This design was run with modified .lib files in place of the original ASAP7 PDK's. Gate delays, capacitances and power were changed (see the excerpt below), so these are not the results of the original ASAP7. The PDK's .lef, .gds and wire RC files are unchanged.

===== src/rtl/output_devices_pkg.sv =====
// output_devices_pkg: shared defaults, entry layout and drain-state encodings.
package output_devices_pkg;
  localparam int DEF_DEPTH = 4;
  localparam int DEF_NUM_SHADOW = 8;
  localparam int ENTRY_W = 40;
  typedef struct packed {
    logic [7:0]  address;
    logic [31:0] value;
  } entry_t;
  typedef enum logic [1:0] {EMPTY = 2'd0, ACTIVE = 2'd1, FULL = 2'd2} state_t;
endpackage


===== src/rtl/output_fifo.sv =====
// output_fifo: generic synchronous FIFO with registered count, full and empty.
module output_fifo #(
  parameter int W = 40,
  parameter int DEPTH = 4,
  localparam int AW = $clog2(DEPTH)
) (
  input  logic         clk,
  input  logic         reset,
  input  logic         push,
  input  logic         pop,
  input  logic [W-1:0] din,
  output logic [W-1:0] dout,
  output logic [AW:0]  count,
  output logic         full,
  output logic         empty
);
  logic [W-1:0] mem [DEPTH];
  logic [AW-1:0] wr_ptr, rd_ptr;
  logic do_push, do_pop;
  assign full = count == (AW+1)'(DEPTH);
  assign empty = count == '0;
  assign do_push = push && !full;
  assign do_pop = pop && !empty;
  assign dout = mem[rd_ptr];
  always_ff @(posedge clk)
    if (do_push) mem[wr_ptr] <= din;
  // pointers wrap naturally since DEPTH is a power of two
  always_ff @(posedge clk)
    if (reset) begin
      wr_ptr <= '0;
      rd_ptr <= '0;
      count <= '0;
    end else begin
      if (do_push) wr_ptr <= wr_ptr + 1'b1;
      if (do_pop) rd_ptr <= rd_ptr + 1'b1;
      count <= count + (AW+1)'(do_push) - (AW+1)'(do_pop);
    end
endmodule


===== src/rtl/output_devices.sv =====
// output_devices: buffers stage-3 output writes, drains them to the device bus, keeps shadows.
module output_devices
  import output_devices_pkg::*;
#(
  parameter int DEPTH = DEF_DEPTH,
  parameter int NUM_SHADOW = DEF_NUM_SHADOW,
  localparam int CW = $clog2(DEPTH) + 1,
  localparam int SW = $clog2(NUM_SHADOW)
) (
  input  logic          clk,
  input  logic          reset,
  input  logic          output_is_write,
  input  logic [7:0]    output_address,
  input  logic [31:0]   output_value,
  output logic          output_full,
  output logic          dev_valid,
  output logic [7:0]    dev_address,
  output logic [31:0]   dev_value,
  input  logic          dev_ready,
  input  logic [7:0]    shadow_address,
  output logic [31:0]   shadow_value,
  output logic [CW-1:0] pending_count,
  output logic [7:0]    dropped_count
);
  localparam logic [7:0] NS = 8'(NUM_SHADOW);
  logic [31:0] shadow [NUM_SHADOW];
  logic fifo_full, fifo_empty, push, pop;
  entry_t head;
  state_t state, state_next;
  assign push = output_is_write && !fifo_full;
  assign pop = dev_ready && !fifo_empty;
  output_fifo #(.W(ENTRY_W), .DEPTH(DEPTH)) u_fifo (
    .clk(clk),
    .reset(reset),
    .push(push),
    .pop(pop),
    .din({output_address, output_value}),
    .dout(head),
    .count(pending_count),
    .full(fifo_full),
    .empty(fifo_empty)
  );
  always_ff @(posedge clk)
    if (reset) state <= EMPTY;
    else state <= state_next;
  always_comb begin
    state_next = state == EMPTY ? (push ? ACTIVE : EMPTY) :
                 state == FULL ? (pop ? ACTIVE : FULL) :
                 (push && !pop && pending_count == CW'(DEPTH-1)) ? FULL :
                 (pop && !push && pending_count == CW'(1)) ? EMPTY : ACTIVE;
  end
  // head is masked so the bus reads zero whenever nothing is buffered
  always_comb begin
    output_full = state == FULL;
    dev_valid = state != EMPTY;
    dev_address = dev_valid ? head.address : '0;
    dev_value = dev_valid ? head.value : '0;
  end
  always_ff @(posedge clk)
    if (reset) for (int i = 0; i < NUM_SHADOW; i++) shadow[i] <= '0;
    else if (push && output_address < NS) shadow[output_address[SW-1:0]] <= output_value;
  assign shadow_value = shadow_address < NS ? shadow[shadow_address[SW-1:0]] : '0;
  always_ff @(posedge clk)
    if (reset) dropped_count <= '0;
    else if (output_is_write && output_full && dropped_count != 8'hff) dropped_count <= dropped_count + 1'b1;
endmodule


===== config.mk =====
export PLATFORM = asap7
export DESIGN_NAME = output_devices
export DESIGN_NICKNAME = d
export VERILOG_FILES = /design/src/rtl/output_devices_pkg.sv /design/src/rtl/output_fifo.sv /design/src/rtl/output_devices.sv
export SDC_FILE = /design/constraint.sdc
export NUM_CORES = 1
export LEC_CHECK = 0
export BUFFER_PORTS_ARGS = -buffer_cell BUFx2_ASAP7_75t_R
export CAP_MARGIN = 20
export CELL_PAD_IN_SITES_DETAIL_PLACEMENT = 0
export CELL_PAD_IN_SITES_GLOBAL_PLACEMENT = 1
export CORE_ASPECT_RATIO = 1.1
export CORE_MARGIN = 1
export CORE_UTILIZATION = 49
export CORNER = WC
export CTS_CLUSTER_DIAMETER = 15
export DETAILED_ROUTE_END_ITERATION = 7
export PLACE_DENSITY = 0.82
export SLEW_MARGIN = 20
export SYNTH_ARGS = -nofsm -noshare
export SYNTH_HDL_FRONTEND = slang
export SYNTH_HIERARCHICAL = 1
export SYNTH_MINIMUM_KEEP_SIZE = 0
export SYNTH_SLANG_ARGS = --single-unit
export TNS_END_PERCENT = 10
export WC_NLDM_LIB_FILES = /design/modified/asap7sc7p5t_AO_RVT_SS_nldm_211120.lib /design/modified/asap7sc7p5t_INVBUF_RVT_SS_nldm_220122.lib /design/modified/asap7sc7p5t_OA_RVT_SS_nldm_211120.lib /design/modified/asap7sc7p5t_SIMPLE_RVT_SS_nldm_211120.lib /design/modified/asap7sc7p5t_SEQ_RVT_SS_nldm_220123.lib

===== constraint.sdc =====
# times in ps, capacitances in fF
create_clock -name clk -period 720 [get_ports clk]
set_input_delay 108 -clock clk [delete_from_list [all_inputs] [get_ports clk]]
set_output_delay 108 -clock clk [all_outputs]
set_load 1 [all_outputs]

===== asap7_excerpts/config.mk =====
# Some lines of asap7/config.mk
# A value set with ?= is a default, which the design's own settings replace.
export DONT_USE_CELLS          = *x1p*_ASAP7* *xp*_ASAP7*
export DONT_USE_CELLS          += SDF* ICG*
export MIN_ROUTING_LAYER       ?= M2
export MIN_CLK_ROUTING_LAYER   ?= M4
export MAX_ROUTING_LAYER       ?= M7

===== asap7_excerpts/tech.lef =====
# Some lines of asap7/lef/asap7_tech_1x_201209.lef
LAYER M1
  TYPE ROUTING ;
  DIRECTION VERTICAL ;
  PITCH 0.036 ;
  WIDTH 0.018 ;
END M1
LAYER M2
  TYPE ROUTING ;
  DIRECTION HORIZONTAL ;
  WIDTH 0.018 ;
  PITCH 0.045 0.036 ;
END M2
LAYER M3
  TYPE ROUTING ;
  DIRECTION VERTICAL ;
  PITCH 0.036 ;
  WIDTH 0.018 ;
END M3
LAYER M4
  TYPE ROUTING ;
  DIRECTION HORIZONTAL ;
  PITCH 0.048 ;
  WIDTH 0.024 ;
END M4
LAYER M5
  TYPE ROUTING ;
  DIRECTION VERTICAL ;
  PITCH 0.048 ;
  WIDTH 0.024 ;
END M5
LAYER M6
  TYPE ROUTING ;
  DIRECTION HORIZONTAL ;
  PITCH 0.064 ;
  WIDTH 0.032 ;
END M6
LAYER M7
  TYPE ROUTING ;
  DIRECTION VERTICAL ;
  PITCH 0.064 ;
  WIDTH 0.032 ;
  TYPE ROUTING ;
  DIRECTION VERTICAL ;
END M7
# Some lines of asap7/lef/asap7sc7p5t_28_R_1x_220121a.lef
SITE asap7sc7p5t
  CLASS CORE ;
  SIZE 0.054 BY 0.270 ;
END asap7sc7p5t

===== asap7_excerpts/setRC.tcl =====
# Some lines of asap7/setRC.tcl
# Resistance in kohm and capacitance in fF, per um of wire. Final timing uses extracted values instead.
set_layer_rc -layer M2 -resistance 4.62311E-02 -capacitance 1.84542E-01
set_layer_rc -layer M3 -resistance 3.63251E-02 -capacitance 1.53955E-01
set_layer_rc -layer M4 -resistance 2.03083E-02 -capacitance 1.89434E-01
set_layer_rc -layer M5 -resistance 1.93005E-02 -capacitance 1.71593E-01
set_layer_rc -layer M6 -resistance 1.18619E-02 -capacitance 1.76146E-01
set_layer_rc -layer M7 -resistance 1.25311E-02 -capacitance 1.47030E-01
set_wire_rc -signal -resistance 3.23151E-02 -capacitance 1.73323E-01
set_wire_rc -clock -resistance 5.13971E-02 -capacitance 1.44549E-01

===== asap7_excerpts/modified/cells.lib =====
/* modified .lib: these are not the original PDK's values */
/* Excerpt of the modified library that the flow read. It holds, for a selection of cell families,
   the type with the most total area after synthesis of run 1. It also covers part of the worst
   setup path after layout of run 1. Delay tables are given for some arcs of that path, cut to the
   rows and columns near its slews and loads. Where several tables fit an arc's edges, the slowest
   sets its delay; tables that set no delay on this path are left out. The other tables are samples,
   cut to their first index points. All files have the units and conditions of the first. Other
   cells, attributes and tables are omitted. */
/* /design/modified/asap7sc7p5t_AO_RVT_SS_nldm_211120.lib (modified) */
library (asap7sc7p5t_AO_RVT_SS_nldm_211120) {
  delay_model : table_lookup;
  capacitive_load_unit (1,ff);
  leakage_power_unit : "1pW";
  time_unit : "1ps";
  voltage_unit : "1V";
  nom_voltage : 0.63;
  lu_table_template (delay_template_7x7_x1) {
    variable_1 : input_net_transition;
    variable_2 : total_output_net_capacitance;
  }
  power_lut_template (power_template_7x7_x1) {
    variable_1 : input_transition_time;
    variable_2 : total_output_net_capacitance;
  }
  cell (AO21x1_ASAP7_75t_R) {
    area : 0.08748;
    leakage_power () {
      value : 2138.06;
    }
    pin (Y) {
      direction : output;
      function : "(A1 * A2) + (B)";
      timing () {
        related_pin : "B";
        timing_sense : positive_unate;
        timing_type : combinational;
        when : "(!A1 * A2)";
        cell_fall (delay_template_7x7_x1) {
          index_1 ("20, 40");
          index_2 ("0.72, 1.44, 2.88");
          values ( \
            "38.7398, 43.8825, 52.689", \
            "43.9642, 49.1096, 57.9442" \
          );
        }
      }
      internal_power () {
        related_pin : "B";
        when : "(!A1 * !A2)";
        rise_power (power_template_7x7_x1) {
          index_1 ("5, 10");
          index_2 ("0.72, 1.44");
          values ( \
            "0.0454121, 0.0469018", \
            "0.0440966, 0.045644" \
          );
        }
      }
    }
    pin (A1) {
      direction : input;
      capacitance : 0.452765;
    }
    pin (A2) {
      direction : input;
      capacitance : 0.464862;
    }
    pin (B) {
      direction : input;
      capacitance : 0.465644;
    }
  }
}
/* /design/modified/asap7sc7p5t_INVBUF_RVT_SS_nldm_220122.lib (modified) */
library (asap7sc7p5t_INVBUF_RVT_SS_nldm_211120) {
  lu_table_template (delay_template_7x7_x1) {
    variable_1 : input_net_transition;
    variable_2 : total_output_net_capacitance;
  }
  cell (BUFx2_ASAP7_75t_R) {
    area : 0.0729;
    leakage_power () {
      value : 2149.93;
    }
    pin (Y) {
      direction : output;
      function : "A";
      timing () {
        related_pin : "A";
        timing_sense : positive_unate;
        timing_type : combinational;
        cell_fall (delay_template_7x7_x1) {
          index_1 ("10, 20, 40");
          index_2 ("1.44, 2.88, 5.76");
          values ( \
            "26.9948, 31.2564, 38.5344", \
            "30.3217, 34.5984, 41.8666", \
            "36.7901, 41.0739, 48.3132" \
          );
        }
      }
    }
    pin (A) {
      direction : input;
      capacitance : 0.44572;
    }
  }
  cell (BUFx3_ASAP7_75t_R) {
    area : 0.08748;
    pin (Y) {
      direction : output;
      function : "A";
      timing () {
        related_pin : "A";
        timing_sense : positive_unate;
        timing_type : combinational;
        cell_rise (delay_template_7x7_x1) {
          index_1 ("160, 320");
          index_2 ("11.52, 23.04");
          values ( \
            "74.6132, 97.5117", \
            "92.6182, 115.261" \
          );
        }
      }
    }
    pin (A) {
      direction : input;
      capacitance : 0.517182;
    }
  }
  cell (INVx1_ASAP7_75t_R) {
    area : 0.04374;
    leakage_power () {
      value : 1011.24;
    }
    pin (Y) {
      direction : output;
      function : "!A";
      timing () {
        related_pin : "A";
        timing_sense : negative_unate;
        timing_type : combinational;
        cell_rise (delay_template_7x7_x1) {
          index_1 ("5, 10");
          index_2 ("0.72, 1.44");
          values ( \
            "13.9104, 20.4726", \
            "16.3877, 22.9951" \
          );
        }
      }
    }
    pin (A) {
      direction : input;
      capacitance : 0.555615;
    }
  }
}
/* /design/modified/asap7sc7p5t_OA_RVT_SS_nldm_211120.lib (modified) */
library (asap7sc7p5t_OA_RVT_SS_nldm_211120) {
  lu_table_template (delay_template_7x7_x1) {
    variable_1 : input_net_transition;
    variable_2 : total_output_net_capacitance;
  }
  power_lut_template (power_template_7x7_x1) {
    variable_1 : input_transition_time;
    variable_2 : total_output_net_capacitance;
  }
  cell (OA211x2_ASAP7_75t_R) {
    area : 0.11664;
    pin (Y) {
      direction : output;
      function : "(A1 * B * C) + (A2 * B * C)";
      timing () {
        related_pin : "B";
        timing_sense : positive_unate;
        timing_type : combinational;
        when : "(A1 * A2 * C)";
        cell_fall (delay_template_7x7_x1) {
          index_1 ("20, 40");
          index_2 ("1.44, 2.88");
          values ( \
            "66.7829, 74.0013", \
            "74.9312, 82.1447" \
          );
        }
      }
    }
    pin (A1) {
      direction : input;
      capacitance : 0.466094;
    }
    pin (A2) {
      direction : input;
      capacitance : 0.495845;
    }
    pin (B) {
      direction : input;
      capacitance : 0.37589;
    }
    pin (C) {
      direction : input;
      capacitance : 0.386411;
    }
  }
  cell (OAI21x1_ASAP7_75t_R) {
    area : 0.11664;
    leakage_power () {
      value : 2271.96;
    }
    pin (Y) {
      direction : output;
      function : "(!A1 * !A2) + (!B)";
      internal_power () {
        related_pin : "B";
        when : "(!A1 * A2)";
        rise_power (power_template_7x7_x1) {
          index_1 ("5, 10, 20");
          index_2 ("0.72, 1.44, 2.88");
          values ( \
            "0.187425, 0.18977, 0.191828", \
            "0.184094, 0.186434, 0.189752", \
            "0.179601, 0.182753, 0.184964" \
          );
        }
      }
    }
    pin (A1) {
      direction : input;
      capacitance : 1.05909;
    }
    pin (A2) {
      direction : input;
      capacitance : 0.900598;
    }
    pin (B) {
      direction : input;
      capacitance : 1.20259;
    }
  }
}
/* /design/modified/asap7sc7p5t_SIMPLE_RVT_SS_nldm_211120.lib (modified) */
library (asap7sc7p5t_SIMPLE_RVT_SS_nldm_211120) {
  lu_table_template (delay_template_7x7_x1) {
    variable_1 : input_net_transition;
    variable_2 : total_output_net_capacitance;
  }
  cell (AND2x2_ASAP7_75t_R) {
    area : 0.08748;
    leakage_power () {
      value : 3455.44;
    }
    pin (Y) {
      direction : output;
      function : "(A * B)";
      timing () {
        related_pin : "A";
        timing_sense : positive_unate;
        timing_type : combinational;
        cell_fall (delay_template_7x7_x1) {
          index_1 ("5, 10, 20");
          index_2 ("1.44, 2.88");
          values ( \
            "48.4969, 56.2135", \
            "51.1179, 58.8448", \
            "56.8927, 64.6378" \
          );
        }
      }
    }
    pin (A) {
      direction : input;
      capacitance : 0.380372;
    }
    pin (B) {
      direction : input;
      capacitance : 0.41683;
    }
  }
  cell (FAx1_ASAP7_75t_R) {
    area : 0.20412;
    leakage_power () {
      value : 4627.25;
    }
    pin (CON) {
      direction : output;
      function : "(!A * !B) + (!A * !CI) + (!B * !CI)";
      timing () {
        related_pin : "A";
        timing_sense : negative_unate;
        timing_type : combinational;
        cell_rise (delay_template_7x7_x1) {
          index_1 ("5, 10, 20");
          index_2 ("0.72, 1.44, 2.88");
          values ( \
            "26.7022, 35.2445, 52.1855", \
            "28.2619, 36.8304, 53.812", \
            "31.0171, 39.6159, 56.5817" \
          );
        }
      }
    }
    pin (SN) {
      direction : output;
      function : "(A * B * !CI) + (A * !B * CI) + (!A * B * CI) + (!A * !B * !CI)";
    }
    pin (A) {
      direction : input;
      capacitance : 1.47965;
    }
    pin (B) {
      direction : input;
      capacitance : 1.619;
    }
    pin (CI) {
      direction : input;
      capacitance : 1.22857;
    }
  }
  cell (NAND2x1_ASAP7_75t_R) {
    area : 0.08748;
    leakage_power () {
      value : 1132.09;
    }
    pin (Y) {
      direction : output;
      function : "(!A) + (!B)";
      timing () {
        related_pin : "B";
        timing_sense : negative_unate;
        timing_type : combinational;
        cell_fall (delay_template_7x7_x1) {
          index_1 ("80, 160, 320");
          index_2 ("0.72, 1.44, 2.88");
          values ( \
            "27.5204, 35.9521, 49.3323", \
            "34.6149, 46.3988, 64.7749", \
            "42.273, 58.3383, 83.8862" \
          );
        }
      }
    }
    pin (A) {
      direction : input;
      capacitance : 0.952646;
    }
    pin (B) {
      direction : input;
      capacitance : 0.952177;
    }
  }
  cell (NOR2x1_ASAP7_75t_R) {
    area : 0.08748;
    leakage_power () {
      value : 2637.43;
    }
    pin (Y) {
      direction : output;
      function : "(!A * !B)";
      timing () {
        related_pin : "A";
        timing_sense : negative_unate;
        timing_type : combinational;
        cell_rise (delay_template_7x7_x1) {
          index_1 ("5, 10, 20");
          index_2 ("0.72, 1.44, 2.88");
          values ( \
            "11.853, 15.8056, 23.6245", \
            "13.2403, 17.2222, 25.0732", \
            "15.6419, 19.6535, 27.5523" \
          );
        }
      }
    }
    pin (A) {
      direction : input;
      capacitance : 0.855587;
    }
    pin (B) {
      direction : input;
      capacitance : 0.869645;
    }
  }
  cell (OR3x1_ASAP7_75t_R) {
    area : 0.08748;
    leakage_power () {
      value : 1670.42;
    }
    pin (Y) {
      direction : output;
      function : "(A) + (B) + (C)";
      timing () {
        related_pin : "A";
        timing_sense : positive_unate;
        timing_type : combinational;
        cell_rise (delay_template_7x7_x1) {
          index_1 ("5, 10");
          index_2 ("0.72, 1.44");
          values ( \
            "19.6358, 24.6103", \
            "21.4159, 26.4148" \
          );
        }
      }
    }
    pin (A) {
      direction : input;
      capacitance : 0.42836;
    }
    pin (B) {
      direction : input;
      capacitance : 0.398504;
    }
    pin (C) {
      direction : input;
      capacitance : 0.398911;
    }
  }
  cell (XNOR2x2_ASAP7_75t_R) {
    area : 0.16038;
    leakage_power () {
      value : 3575.16;
    }
    pin (Y) {
      direction : output;
      function : "(A * B) + (!A * !B)";
      timing () {
        related_pin : "A";
        timing_sense : positive_unate;
        timing_type : combinational;
        when : "B";
        cell_rise (delay_template_7x7_x1) {
          index_1 ("5, 10, 20");
          index_2 ("1.44, 2.88, 5.76");
          values ( \
            "35.7707, 42.3723, 53.7785", \
            "37.2553, 43.8591, 55.2665", \
            "40.1811, 46.7728, 58.1838" \
          );
        }
      }
    }
    pin (A) {
      direction : input;
      capacitance : 0.793928;
    }
    pin (B) {
      direction : input;
      capacitance : 0.755736;
    }
  }
}
/* /design/modified/asap7sc7p5t_SEQ_RVT_SS_nldm_220123.lib (modified) */
library (asap7sc7p5t_SEQ_RVT_SS_nldm_220123) {
  lu_table_template (delay_template_7x7) {
    variable_1 : input_net_transition;
    variable_2 : total_output_net_capacitance;
  }
  power_lut_template (passive_power_template_7x1) {
    variable_1 : input_transition_time;
  }
  cell (DFFHQNx1_ASAP7_75t_R) {
    area : 0.2916;
    leakage_power () {
      value : 4501.98;
    }
    pin (QN) {
      direction : output;
      function : "IQN";
    }
    pin (CLK) {
      direction : input;
      capacitance : 0.375176;
      internal_power () {
        when : "(!D * !QN)";
        fall_power (passive_power_template_7x1) {
          index_1 ("5, 10, 20");
          values ( \
            "0.410685, 0.408771, 0.405043" \
          );
        }
      }
    }
    pin (D) {
      direction : input;
      capacitance : 0.44077;
    }
    ff (IQN,IQNN) {
      clocked_on : "CLK";
      next_state : "!D";
    }
  }
  cell (DFFHQNx3_ASAP7_75t_R) {
    area : 0.32076;
    pin (QN) {
      direction : output;
      function : "IQN";
      timing () {
        related_pin : "CLK";
        timing_sense : non_unate;
        timing_type : rising_edge;
        cell_rise (delay_template_7x7) {
          index_1 ("5, 10, 20");
          index_2 ("11.52, 23.04, 46.08, 92.16");
          values ( \
            "111.239, 137.803, 184.652, 274.266", \
            "112.867, 139.435, 186.284, 275.898", \
            "116.189, 142.759, 189.608, 279.221" \
          );
        }
      }
    }
    pin (CLK) {
      direction : input;
      capacitance : 0.375878;
    }
    pin (D) {
      direction : input;
      capacitance : 0.441034;
    }
    ff (IQN,IQNN) {
      clocked_on : "CLK";
      next_state : "!D";
    }
  }
}

(results with the modified .lib)
Yosys cells after proc, flatten, opt, wreduce, memory -nomap -nowiden
Memories as Yosys holds them, arrays and structs flattened. A register that Yosys moved wholly into a read port is not among the register bits.
Cells that the tools add are included.
{"block": "classes", "n_addsub": 5, "magnitude_cmp": 2, "eq_ne": 5, "mux": 21, "n_reduce_logical": 19}
{"cell": "$mux 32", "count": 3}
{"cell": "$reduce_or 32->1", "count": 1}
{"cell": "$lt 8x4->1 const B", "count": 2}
{"cell": "$mux 2", "count": 6}
{"cell": "$logic_and 1x1->1", "count": 11}
{"cell": "$mux 1", "count": 10}
{"cell": "$add 8x1->8 const B", "count": 1}
{"cell": "$mux 8", "count": 1}
{"cell": "$ne 8x8->1 const B", "count": 1}
{"cell": "$add 2x1->2 const B", "count": 2}
{"cell": "$logic_not 1->1", "count": 4}
{"cell": "$add 3x1->3", "count": 1}
{"cell": "$eq 3x1->1 const B", "count": 1}
{"cell": "$eq 3x2->1 const B", "count": 1}
{"cell": "$eq 3x3->1 const B", "count": 1}
{"cell": "$logic_not 3->1", "count": 1}
{"cell": "$mux 3", "count": 1}
{"cell": "$sub 3x1->3", "count": 1}
{"cell": "$eq 2x2->1 const B", "count": 1}
{"cell": "$logic_not 2->1", "count": 1}
{"cell": "$reduce_bool 2->1", "count": 1}
{"block": "totals", "regBits": 17, "ramBits": 416, "wordCells": 59, "mem_count": 2}
{"memory": "shadow", "words": 8, "width": 32, "read_ports": 1, "rd_ports_with_merged_regs": 0, "wr": 8, "line_no": "output_devices.sv:26", "rtl": "logic [31:0] shadow [NUM_SHADOW];"}
{"memory": "u_fifo.mem", "words": 4, "width": 40, "read_ports": 1, "rd_ports_with_merged_regs": 1, "wr": 1, "line_no": "output_fifo.sv:17", "rtl": "logic [W-1:0] mem [DEPTH];"}

Longest topological paths before layout
Gate-level depths: netlist of run 1.
{"block": "depth", "depth_word": 10, "depth_mapped": 12, "ltp_nobuf": 11}

By module
The synthesis of run 1 kept the hierarchy.
{"mod": "output_devices", "instances": 1, "cells_each": 1559, "area_per_inst_um2": 197.851, "seq_area_each_um2": 77.566}
{"mod": "output_fifo", "instances": 1, "cells_each": 889, "area_per_inst_um2": 112.747, "seq_area_each_um2": 49.280}

Worst setup path after synthesis of run 1
OpenSTA, ideal clock, no wires.
{"block": "synth_path", "kind": "flip-flop to flip-flop", "start": "register u_fifo.count[1]", "end": "register u_fifo.count[2]", "setup_ps": 27.0, "t_arrival_ps": 618.4, "required_ps": 693.0, "path_slack_ps": 74.6, "stages_incl_launch_ff": 12, "period_less_slack_ps": 645.4, "cell_sequence": "DFFHQNx1 AND3x1 BUFx3 INVx1 NAND2x1 INVx1 XOR2x2 AND2x2 FAx1 XNOR2x2 XNOR2x2 AND2x2"}
{"element": "start: declaration", "line_no": "output_fifo.sv:13", "rtl": "output logic [AW:0] count,"}
{"element": "start signal: assignment", "line_no": "output_fifo.sv:36", "rtl": "count <= count + (AW+1)'(do_push) - (AW+1)'(do_pop);"}
{"element": "$logic_not 3->1", "line_no": "output_fifo.sv:21", "rtl": "assign empty = count == '0;"}
{"element": "via fifo_empty", "line_no": "output_devices.sv:27", "rtl": "logic fifo_full, fifo_empty, push, pop;"}
{"element": "$logic_not 1->1", "line_no": "output_devices.sv:31", "rtl": "assign pop = dev_ready && !fifo_empty;"}
{"element": "$logic_and 1x1->1", "line_no": "output_devices.sv:31"}
{"element": "via pop", "line_no": "output_devices.sv:27"}
{"element": "$logic_and 1x1->1", "line_no": "output_fifo.sv:23", "rtl": "assign do_pop = pop && !empty;"}
{"element": "$sub 3x1->3", "line_no": "output_fifo.sv:36"}
The timed path passes the listed nets, and every way through them passes these cells.
A chain may end at the register's enable or synchronous reset.

The excerpt's cells in the synthesized netlist of run 1
{"cell": "DFFHQNx1", "count": 435, "total_area_um2": 126.846}
{"cell": "AO21x1", "count": 368, "total_area_um2": 32.193}
{"cell": "OAI21x1", "count": 190, "total_area_um2": 22.162}
{"cell": "OA211x2", "count": 179, "total_area_um2": 20.879}
{"cell": "BUFx2", "count": 192, "total_area_um2": 13.997}
{"cell": "AND2x2", "count": 141, "total_area_um2": 12.335}
{"cell": "NOR2x1", "count": 134, "total_area_um2": 11.722}
{"cell": "INVx1", "count": 240, "total_area_um2": 10.498}
{"cell": "NAND2x1", "count": 82, "total_area_um2": 7.173}
{"cell": "BUFx3", "count": 30, "total_area_um2": 2.624}
{"cell": "OR3x1", "count": 15, "total_area_um2": 1.312}
{"cell": "XNOR2x2", "count": 5, "total_area_um2": 0.802}
{"cell": "FAx1", "count": 1, "total_area_um2": 0.204}
{"cell": "other types (19)", "count": 436, "total_area_um2": 47.852}
{"cell": "total", "count": 2448, "total_area_um2": 310.598}

Cell delays on the worst setup path of the routed design of run 1
With extracted wires. A load is pins plus wire; the timer also models wire resistance, so a delay can differ from the table's value at that load.
{"block": "layout_path_start", "kind": "flip-flop to output port", "launch_clock_arrival_ps": 122.0}
{"cell": "DFFHQNx3", "pins": "CLK -> QN", "edge_in_out": "rise -> rise", "input_wire_delay_ps": 0.0, "in_slew_ps": 19.1, "output_load_fF": 29.92, "arc_delay_ps": 153.2, "t_out_ps": 275.2}
{"cell": "BUFx3", "pins": "A -> Y", "edge_in_out": "rise -> rise", "input_wire_delay_ps": 8.5, "in_slew_ps": 162.5, "output_load_fF": 14.99, "arc_delay_ps": 78.7, "t_out_ps": 362.4}
{"cell": "NAND2x1", "pins": "B -> Y", "edge_in_out": "rise -> fall", "input_wire_delay_ps": 6.8, "in_slew_ps": 80.7, "output_load_fF": 0.43, "arc_delay_ps": 24.2, "t_out_ps": 393.3}
{"cell": "OA211x2", "pins": "B -> Y", "edge_in_out": "fall -> fall", "input_wire_delay_ps": 0.0, "in_slew_ps": 27.9, "output_load_fF": 0.68, "arc_delay_ps": 66.2, "t_out_ps": 459.5}
{"cell": "AO21x1", "pins": "B -> Y", "edge_in_out": "fall -> fall", "input_wire_delay_ps": 0.1, "in_slew_ps": 24.1, "output_load_fF": 0.49, "arc_delay_ps": 38.2, "t_out_ps": 497.8}
{"cell": "AND2x2", "pins": "A -> Y", "edge_in_out": "fall -> fall", "input_wire_delay_ps": 0.0, "in_slew_ps": 17.4, "output_load_fF": 0.49, "arc_delay_ps": 50.3, "t_out_ps": 548.1}
{"cell": "BUFx2", "pins": "A -> Y", "edge_in_out": "fall -> fall", "input_wire_delay_ps": 0.0, "in_slew_ps": 22.2, "output_load_fF": 1.12, "arc_delay_ps": 30.1, "t_out_ps": 578.2}
{"block": "layout_capture", "t_arrival_ps": 578.3, "required_ps": 612.0, "path_slack_ps": 33.7}

(results with the modified .lib)
==> impl_metrics.json, run 1 <==
{
  "yosys_warnings": 33,
  "wl_per_cell_um": 2.636,
  "mostFrequentLayoutCells": "431 x DFFHQNx1, 368 x AO21x1, 237 x INVx1",
  "crit_fanout": 33,
  "place_ws_ps": 53.24,
  "rows": 97,
  "syn_inst": 2448,
  "seq_area_um2": 126.9,
  "p_per_area_nw_per_um2": 4663,
  "clockRootBuffer": "BUFx8",
  "drcViolationCount": 0,
  "cpLargestDelayFamily": "flip-flops",
  "drt_wl_total_um": 6929,
  "grt_pass1_vias": 19401,
  "fin_skew_ps": 12.81,
  "hp-class": "primary input to register",
  "cp.arrival_ps": 578,
  "core_area_um2": 627.9,
  "grt.total_usage_pct": 11.08,
  "fin_nets": 2470,
  "power.leakage_uw": 5.839,
  "hold_viol": 0,
  "hold_buffers": 0,
  "n_antenna_cell": 0,
  "cts_buffer_depth": 3,
  "endpoint_kind": "output port",
  "fmax_mhz": 1457,
  "grt_overflow": 0,
  "synth-seq-cells": 435,
  "fill_cells": 3197,
  "final_common_cell": "DFFHQNx1",
  "critical_path.max_stage_delay_ps": 153,
  "ys_seq_area_share_pct": 40.84,
  "drt-pass1-iter-count": 4,
  "setup_viol": 0,
  "reg2regPathDepth": 10,
  "dieHeight_um": 28.41,
  "tns_ps": 0,
  "drt_iter0_drc": 431,
  "holdPathStages": 2,
  "cts.clk_slew.worst_paths_ps": 19,
  "route.vias.total": 21369,
  "areaGrowthSynthToFinish_pct": 3.877,
  "startpoint_type": "register",
  "numPortBuffers": 136,
  "insertion_delay_ps": 123,
  "drive_above_1_share_pct": 33.18,
  "final_util_pct": 51.38,
  "cp.depth": 6,
  "worst_path_max_delay_cell": "DFFHQNx3",
  "multiInputGateArea_um2": 152.7,
  "synth_area_per_cell_um2": 0.1269,
  "ant_nets": 0,
  "pin_count": 137,
  "cts_setup_buffers": 0,
  "initial_core_util_pct": 49.46,
  "finalCritPeriodShare_pct": 95.32,
  "numCtsBuffers": 26,
  "cts-resized-gates": 0,
  "die_w_um": 26.01,
  "slew_violations": 0,
  "synth_cell_types": 32,
  "cts_sinks": 435,
  "cap_violations": 0,
  "routabilityCongestion": 0.5491,
  "viasPerCell": 8.128,
  "syn-num-nets": 2501,
  "cp_cell_sequence": "BUFx3 -> NAND2x1 -> OA211x2 -> AO21x1 -> AND2x2 -> BUFx2",
  "crit_buf_inv": 2,
  "place_hpwl_um": 4256,
  "rsz0062_at_grt": "false",
  "irDropWorstVdd_mv": 1.974,
  "worstPathRequired_ps": 612,
  "worst_pin_slew_ps": 242.2,
  "cts_tree": "done",
  "h-tree-depth": 1,
  "grt_pass1_wl_um": 10590,
  "die-area_um2": 738.7,
  "layout_setup_ws_ps": 33.72,
  "grt_start_max_net_pins": 77,
  "status": "finished clean",
  "synth_area_um2": 310.6,
  "worstSetupPathType": "register to output port",
  "max-slew-margin-rel_pct": 24.33,
  "fin_crit_ps": 686.3
}
==> layout make-up <==
cell class | count | area share (%)
multi-input cells | 1520 | 47.31
clock buffers | 38 | 2.955
flip-flops and latches | 435 | 39.34
well taps | 194 | 1.753
repair buffers | 194 | 5.170
inverters | 240 | 3.290
clock inverters | 8 | 0.1808
==> through the flow <==
step	total power, µW	instances	hold WS, ps	area, µm²
CTS	1508	2629	23.08	322.6
global route	1557	2629	21.31	322.6
finish	1505	2629	29.11	322.6
floorplan	1117	2448	93.67	310.6
global placement	1180	2583	96.76	312.5
detailed placement	1187	2583	96.70	312.5
==> sequential cells by signal (all words and copies together), names as in the netlist, named ones only <==
name	cells
dropped_count	8
shadow	256
state	2
u_fifo/count	3
u_fifo/mem	160
u_fifo/rd_ptr	2
u_fifo/wr_ptr	2
==> metal layers <==
metal	wire (µm)	vias up	track usage, %
M7	0	-	0
M3	3428	1094	23.29
M1	-	8178	-
M6	0	0	0
M2	2774	11956	27.02
M5	129	0	1.414
M4	597	141	1.960
==> cell usage after synthesis, drive strengths merged <==
library cell / n / share of area [%]
AOI211: 2 / 0.11
OAI21: 190 / 7.1
OR5: 1 / 0.038
AOI22: 30 / 1.4
DFFHQN: 435 / 41
FA: 1 / 0.066
AND2: 143 / 4.1
NAND2: 83 / 2.4
AND3: 42 / 1.2
OR3: 16 / 0.46
OR2: 2 / 0.056
OA211: 179 / 6.7
INV: 240 / 3.4
AO21: 435 / 13
OA21: 161 / 5.3
OR4: 8 / 0.26
AOI21: 80 / 3.0
NOR2: 134 / 3.8
XOR2: 2 / 0.10
BUF: 253 / 6.6
XNOR2: 5 / 0.26
AO221: 1 / 0.047
NOR3: 4 / 0.21
AND5: 1 / 0.038
==> report_power, final <==
part           leakage (µW)  switching, µW  internal (µW)  total, µW
Sequential             1.70           81.6            706        789
Combinational          3.89            220            160        384
Clock                 0.242            173            158        332
==> path summary, 6_finish.rpt <==
| check | start | endpoint | slack (ps) |
|---|---|---|---|
| hold reg to reg | u_fifo/mem[3][37] | u_fifo/mem[3][37] | 98 |
| setup / recovery | register | dev_value[8] | 34 |
| hold / removal | output_address[3] | u_fifo/mem[3][35] | 29 |
| setup reg to reg | u_fifo/count[0] | u_fifo/count[2] | 54 |
==> cell families after synthesis <==
kind of cell             Yosys count  share of synthesized area [%]
flip-flops                       435                          40.84
XOR/XNOR                           7                         0.3615
AO/OA/AOI/OAI                   1078                          36.29
AND/OR/NAND/NOR                  434                          12.43
buffers and inverters            493                          10.01
adder cells (fa/ha/maj)            1                        0.06572
(Power assumes the default switching activity.)
==> run 2: changes to the inputs <==
--- a/constraint.sdc
+++ b/constraint.sdc
@@ -4,2 +4,2 @@
 set_output_delay 108 -clock clk [all_outputs]
-set_load 1 [all_outputs]
+set_load 10 [all_outputs]
(results with the modified .lib)
==> impl_metrics.json, run 2 (same netlist as run 1, synthesis figures left out) <==
{
  "final_cell_area_um2": 323.6,
  "placed_cells": 2586,
  "reg2regPathDepth": 10,
  "p_per_area_nw_per_um2": 4859,
  "layout_setup_ws_ps": 34.15,
  "drt_wl_total_um": 6835,
  "startpoint_type": "register",
  "cp_cell_sequence": "BUFx6f -> NAND2x1 -> OA211x2 -> AO21x1 -> AND2x2 -> BUFx2",
  "hold_buffers": 0,
  "grt_overflow": 0,
  "rsz0062_at_grt": "false",
  "die-area_um2": 738.7,
  "drt-pass1-iter-count": 4,
  "grt_pass1_vias": 19235,
  "worst_pin_slew_ps": 233.1,
  "numPortBuffers": 136,
  "r2r-end": "u_fifo/count[2]",
  "drt_iter0_drc": 612,
  "rows": 97,
  "worstSetupPathType": "register to output port",
  "place_ws_ps": 43.66,
  "initial_core_util_pct": 49.46,
  "final_cells": 2637,
  "hold_viol": 0,
  "cp.depth": 6,
  "fmax_mhz": 1458,
  "endpoint_kind": "output port",
  "cts-resized-gates": 0,
  "finalCritPeriodShare_pct": 95.26,
  "pin_count": 137,
  "irDropWorstVdd_mv": 2.203,
  "hp-class": "primary input to register",
  "worstSetupEndpoint": "dev_value[25]",
  "max-slew-margin-rel_pct": 27.15,
  "power.leakage_uw": 5.862,
  "cp.arrival_ps": 578,
  "setup_viol": 0,
  "post_dp_cell_area_um2": 312.4,
  "fin_nets": 2478,
  "largest_register_ffs": 256,
  "fin_skew_ps": 10.40,
  "cap_violations": 0,
  "cts_tree": "done",
  "dieHeight_um": 28.41,
  "ant_nets": 0,
  "critical_path.max_stage_delay_ps": 130,
  "numCtsBuffers": 26,
  "tns_ps": 0,
  "status": "finished clean",
  "max_flop_register": "shadow",
  "mostFrequentLayoutCells": "431 x DFFHQNx1, 368 x AO21x1, 237 x INVx1",
  "fin_crit_ps": 685.8,
  "crit_buf_inv": 2,
  "grt.total_usage_pct": 10.86,
  "slew_violations": 0,
  "n_antenna_cell": 0,
  "cts.clk_slew.worst_paths_ps": 20,
  "r2r_start": "u_fifo/count[0]",
  "h-tree-depth": 1,
  "core_area_um2": 627.9,
  "reg_top3": "shadow: 256 flops, u_fifo/mem: 160 flops, dropped_count: 8 flops",
  "worst_path_max_delay_cell": "DFFHQNx3",
  "areaGrowthSynthToFinish_pct": 4.183,
  "insertion_delay_ps": 121,
  "viasPerCell": 8.104,
  "worstPathRequired_ps": 612,
  "r2r_slack_ps": 35,
  "final_common_cell": "DFFHQNx1",
  "clockRootBuffer": "BUFx8",
  "crit_fanout": 35,
  "grt_start_max_net_pins": 73,
  "grt_pass1_wl_um": 10390,
  "route.vias.total": 21369,
  "drive_above_1_share_pct": 33.40,
  "p_total_uw": 1572,
  "routabilityCongestion": 0.5474,
  "cts_sinks": 435,
  "die_w_um": 26.01,
  "cts_buffer_depth": 3,
  "wl_per_cell_um": 2.592,
  "drcViolationCount": 0,
  "place_hpwl_um": 4285,
  "cts_setup_buffers": 0,
  "cpLargestDelayFamily": "flip-flops"
}
==> run 2: final cells by class <==
cell class                      instances  area [µm²]
Sequential cell                       435       126.9
Fill cell                            3219       304.3
Timing Repair Buffer                  202       17.26
Clock buffer                           36       9.783
Inverter                              240       10.61
Multi-Input combinational cell       1520       152.7
Tap cell                              194       5.657
Clock inverter                         10      0.6998
==> run 2: layer usage <==
metal	GRT usage (%)	wire length [µm]
M2	26.54	2772
M5	1.703	153
M7	0	0
M4	1.761	574
M3	22.64	3335
M6	0	0
==> run 2: how the worst min path moves through the flow <==
stage / slack [ps] / endpoint / startpoint / cells past startpoint
floorplan: 94 / u_fifo/mem[0][18] / u_fifo/mem[0][18] / 2
global placement: 97 / u_fifo/mem[3][14] / u_fifo/mem[3][14] / 2
detailed placement: 97 / u_fifo/mem[3][4] / u_fifo/mem[3][4] / 2
CTS: 25 / u_fifo/mem[2][36] / output_address[4] / 2
global route: 23 / u_fifo/mem[3][36] / output_address[4] / 2
finish: 31 / u_fifo/mem[1][36] / output_address[4] / 2
==> run 2: stage by stage <==
stage	utilization [%]	hold slack [ps]
global route	51.53	23.40
finish	51.53	30.77
floorplan	-	93.67
global placement	49.76	96.90
detailed placement	49.76	96.80
CTS	51.43	25.38
==> run 2: worst reg2reg max path: cells and delay by family (launching register included) <==
| kind | cells | stage delay, ps |
|---|---|---|
| xor+xnor | 3 | 179 |
| fa+ha+maj | 1 | 40 |
| buf+inv | 2 | 100 |
| flops | 1 | 94 |
| simple gates | 4 | 252 |
==> run 2: report_power, final <==
| group | leakage [µW] | switching, µW | internal (µW) |
|---|---|---|---|
| sequential | 1.70 | 83.4 | 705 |
| combinational | 3.90 | 278 | 160 |
| clock | 0.253 | 176 | 164 |
==> run 3: changes to the inputs <==
- CTS_BUF_LIST: default -> BUFx16f_ASAP7_75t_R
(results with the modified .lib)
==> impl_metrics.json, run 3 (same netlist as run 1, synthesis figures left out) <==
{
  "p_comb_share_pct": 28.2,
  "fin_skew_ps": 7.732,
  "netSwitchingFraction_pct": 34.36,
  "power.leakage_uw": 5.847,
  "reg_top3": "shadow: 256 flops, u_fifo/mem: 160 flops, dropped_count: 8 flops",
  "insertion_delay_ps": 94,
  "final_cell_area_um2": 323.0,
  "wl_per_cell_um": 2.590,
  "fin_nets": 2477,
  "cts_buffer_depth": 3,
  "drive_above_1_share_pct": 33.05,
  "cts.clk_slew.worst_paths_ps": 19,
  "hold_buffers": 0,
  "rsz0062_at_grt": "false",
  "min_from": "output_address[4]",
  "endpoint_kind": "register",
  "r2r_slack_ps": 37,
  "wl_m4_um": 573,
  "r2r_start": "u_fifo/count[0]",
  "pin_count": 137,
  "final_util_pct": 51.44,
  "n_antenna_cell": 0,
  "ant_nets": 0,
  "place_ws_ps": 43.66,
  "cap_violations": 0,
  "final_cells": 2636,
  "irDropWorstVdd_mv": 2.247,
  "h-tree-depth": 1,
  "placed_cells": 2586,
  "power_frac_seq_pct": 50.6,
  "numCtsBuffers": 26,
  "internal_power_uw": 1021,
  "startpoint_type": "register",
  "p_clk_share_pct": 21.2,
  "grt_start_max_net_pins": 73,
  "dieHeight_um": 28.41,
  "cts_sinks": 435,
  "grt_overflow": 0,
  "fin_crit_ps": 683.3,
  "grt_pass1_wl_um": 10400,
  "place_hpwl_um": 4285,
  "initial_core_util_pct": 49.46,
  "mostFrequentLayoutCells": "431 x DFFHQNx1, 368 x AO21x1, 245 x INVx1",
  "cts_tree": "done",
  "areaGrowthSynthToFinish_pct": 3.990,
  "fmax_mhz": 1463,
  "fill_cells": 3214,
  "drt_wl_total_um": 6827,
  "hp-class": "primary input to register",
  "tns_ps": 0,
  "die_w_um": 26.01,
  "finalCritPeriodShare_pct": 94.91,
  "routabilityCongestion": 0.5474,
  "drt-pass1-iter-count": 4,
  "setup_viol": 0,
  "wl_m3_um": 3349,
  "drcViolationCount": 0,
  "cts_setup_buffers": 0,
  "p_per_area_nw_per_um2": 4843,
  "worstPathRequired_ps": 793,
  "startpoint": "u_fifo/count[0]",
  "cp.arrival_ps": 756,
  "drt_iter0_drc": 565,
  "clockRootBuffer": "BUFx16f",
  "die-area_um2": 738.7,
  "layout_setup_ws_ps": 36.66,
  "slew_violations": 0,
  "rows": 97,
  "final_common_cell": "DFFHQNx1",
  "hold_viol": 0,
  "max_flop_register": "shadow",
  "cts-resized-gates": 0,
  "max-slew-margin-rel_pct": 29.15,
  "worstSetupPathType": "register to register",
  "viasPerCell": 8.083,
  "post_dp_cell_area_um2": 312.4,
  "core_area_um2": 627.9,
  "route.vias.total": 21307,
  "largest_register_ffs": 256,
  "numPortBuffers": 136,
  "wl_m2_um": 2755,
  "crit_fanout": 5,
  "grt_pass1_vias": 19252,
  "worst_pin_slew_ps": 226.7,
  "grt.total_usage_pct": 10.86,
  "status": "finished clean",
  "p_sw_uw": 537.5
}
==> run 3: area by class of cell <==
| cell class | count | area, µm² | area share [%] |
|---|---|---|---|
| clock inverter | 18 | 1.050 | 0.3250 |
| multi-input combinational | 1520 | 152.7 | 47.26 |
| tap | 194 | 5.657 | 1.751 |
| timing repair buffer | 201 | 17.12 | 5.299 |
| inverter | 240 | 10.61 | 3.286 |
| sequential | 435 | 126.9 | 39.29 |
| clock buffer | 28 | 8.981 | 2.781 |
==> run 3: power groups by stage <==
stage | Combinational (µW) | Sequential, µW | Clock, µW
floorplan | 381 | 795 | 0
global placement | 435 | 804 | 0
detailed placement | 439 | 807 | 0
CTS | 442 | 792 | 335
global route | 468 | 797 | 350
finish | 441 | 791 | 332
==> run 3: worst max-delay path, cell delays in order (launching register included) <==
cell and delay [ps]:
DFFHQNx1 93, AND3x1 92, INVx1 39, NAND2x1 54
INVx1 61, XOR2x2 60, AND2x2 59, FAx1 41
XNOR2x2 70, XNOR2x2 48, AND2x2 46
==> run 3: metal layers <==
| metal | GRT usage (%) | vias up | part of all wire [%] |
|---|---|---|---|
| M1 | - | 8192 | - |
| M7 | 0 | - | 0 |
| M6 | 0 | 0 | 0 |
| M2 | 26.51 | 11862 | 40 |
| M5 | 1.725 | 0 | 2.2 |
| M3 | 22.68 | 1114 | 49 |
| M4 | 1.756 | 139 | 8.4 |
==> run 3: worst paths after layout <==
kind,to,depth (start not counted)
max,u_fifo/count[2],10
min,u_fifo/mem[3][36],2
max reg2reg,u_fifo/count[2],10
min reg2reg,u_fifo/mem[3][35],2
==> run 3: per-stage QoR <==
step / hold slack [ps] / power [µW]
CTS: 52.26 / 1568
global placement: 96.90 / 1239
finish: 57.70 / 1564
global route: 52.34 / 1616
detailed placement: 96.80 / 1246
floorplan: 93.67 / 1177
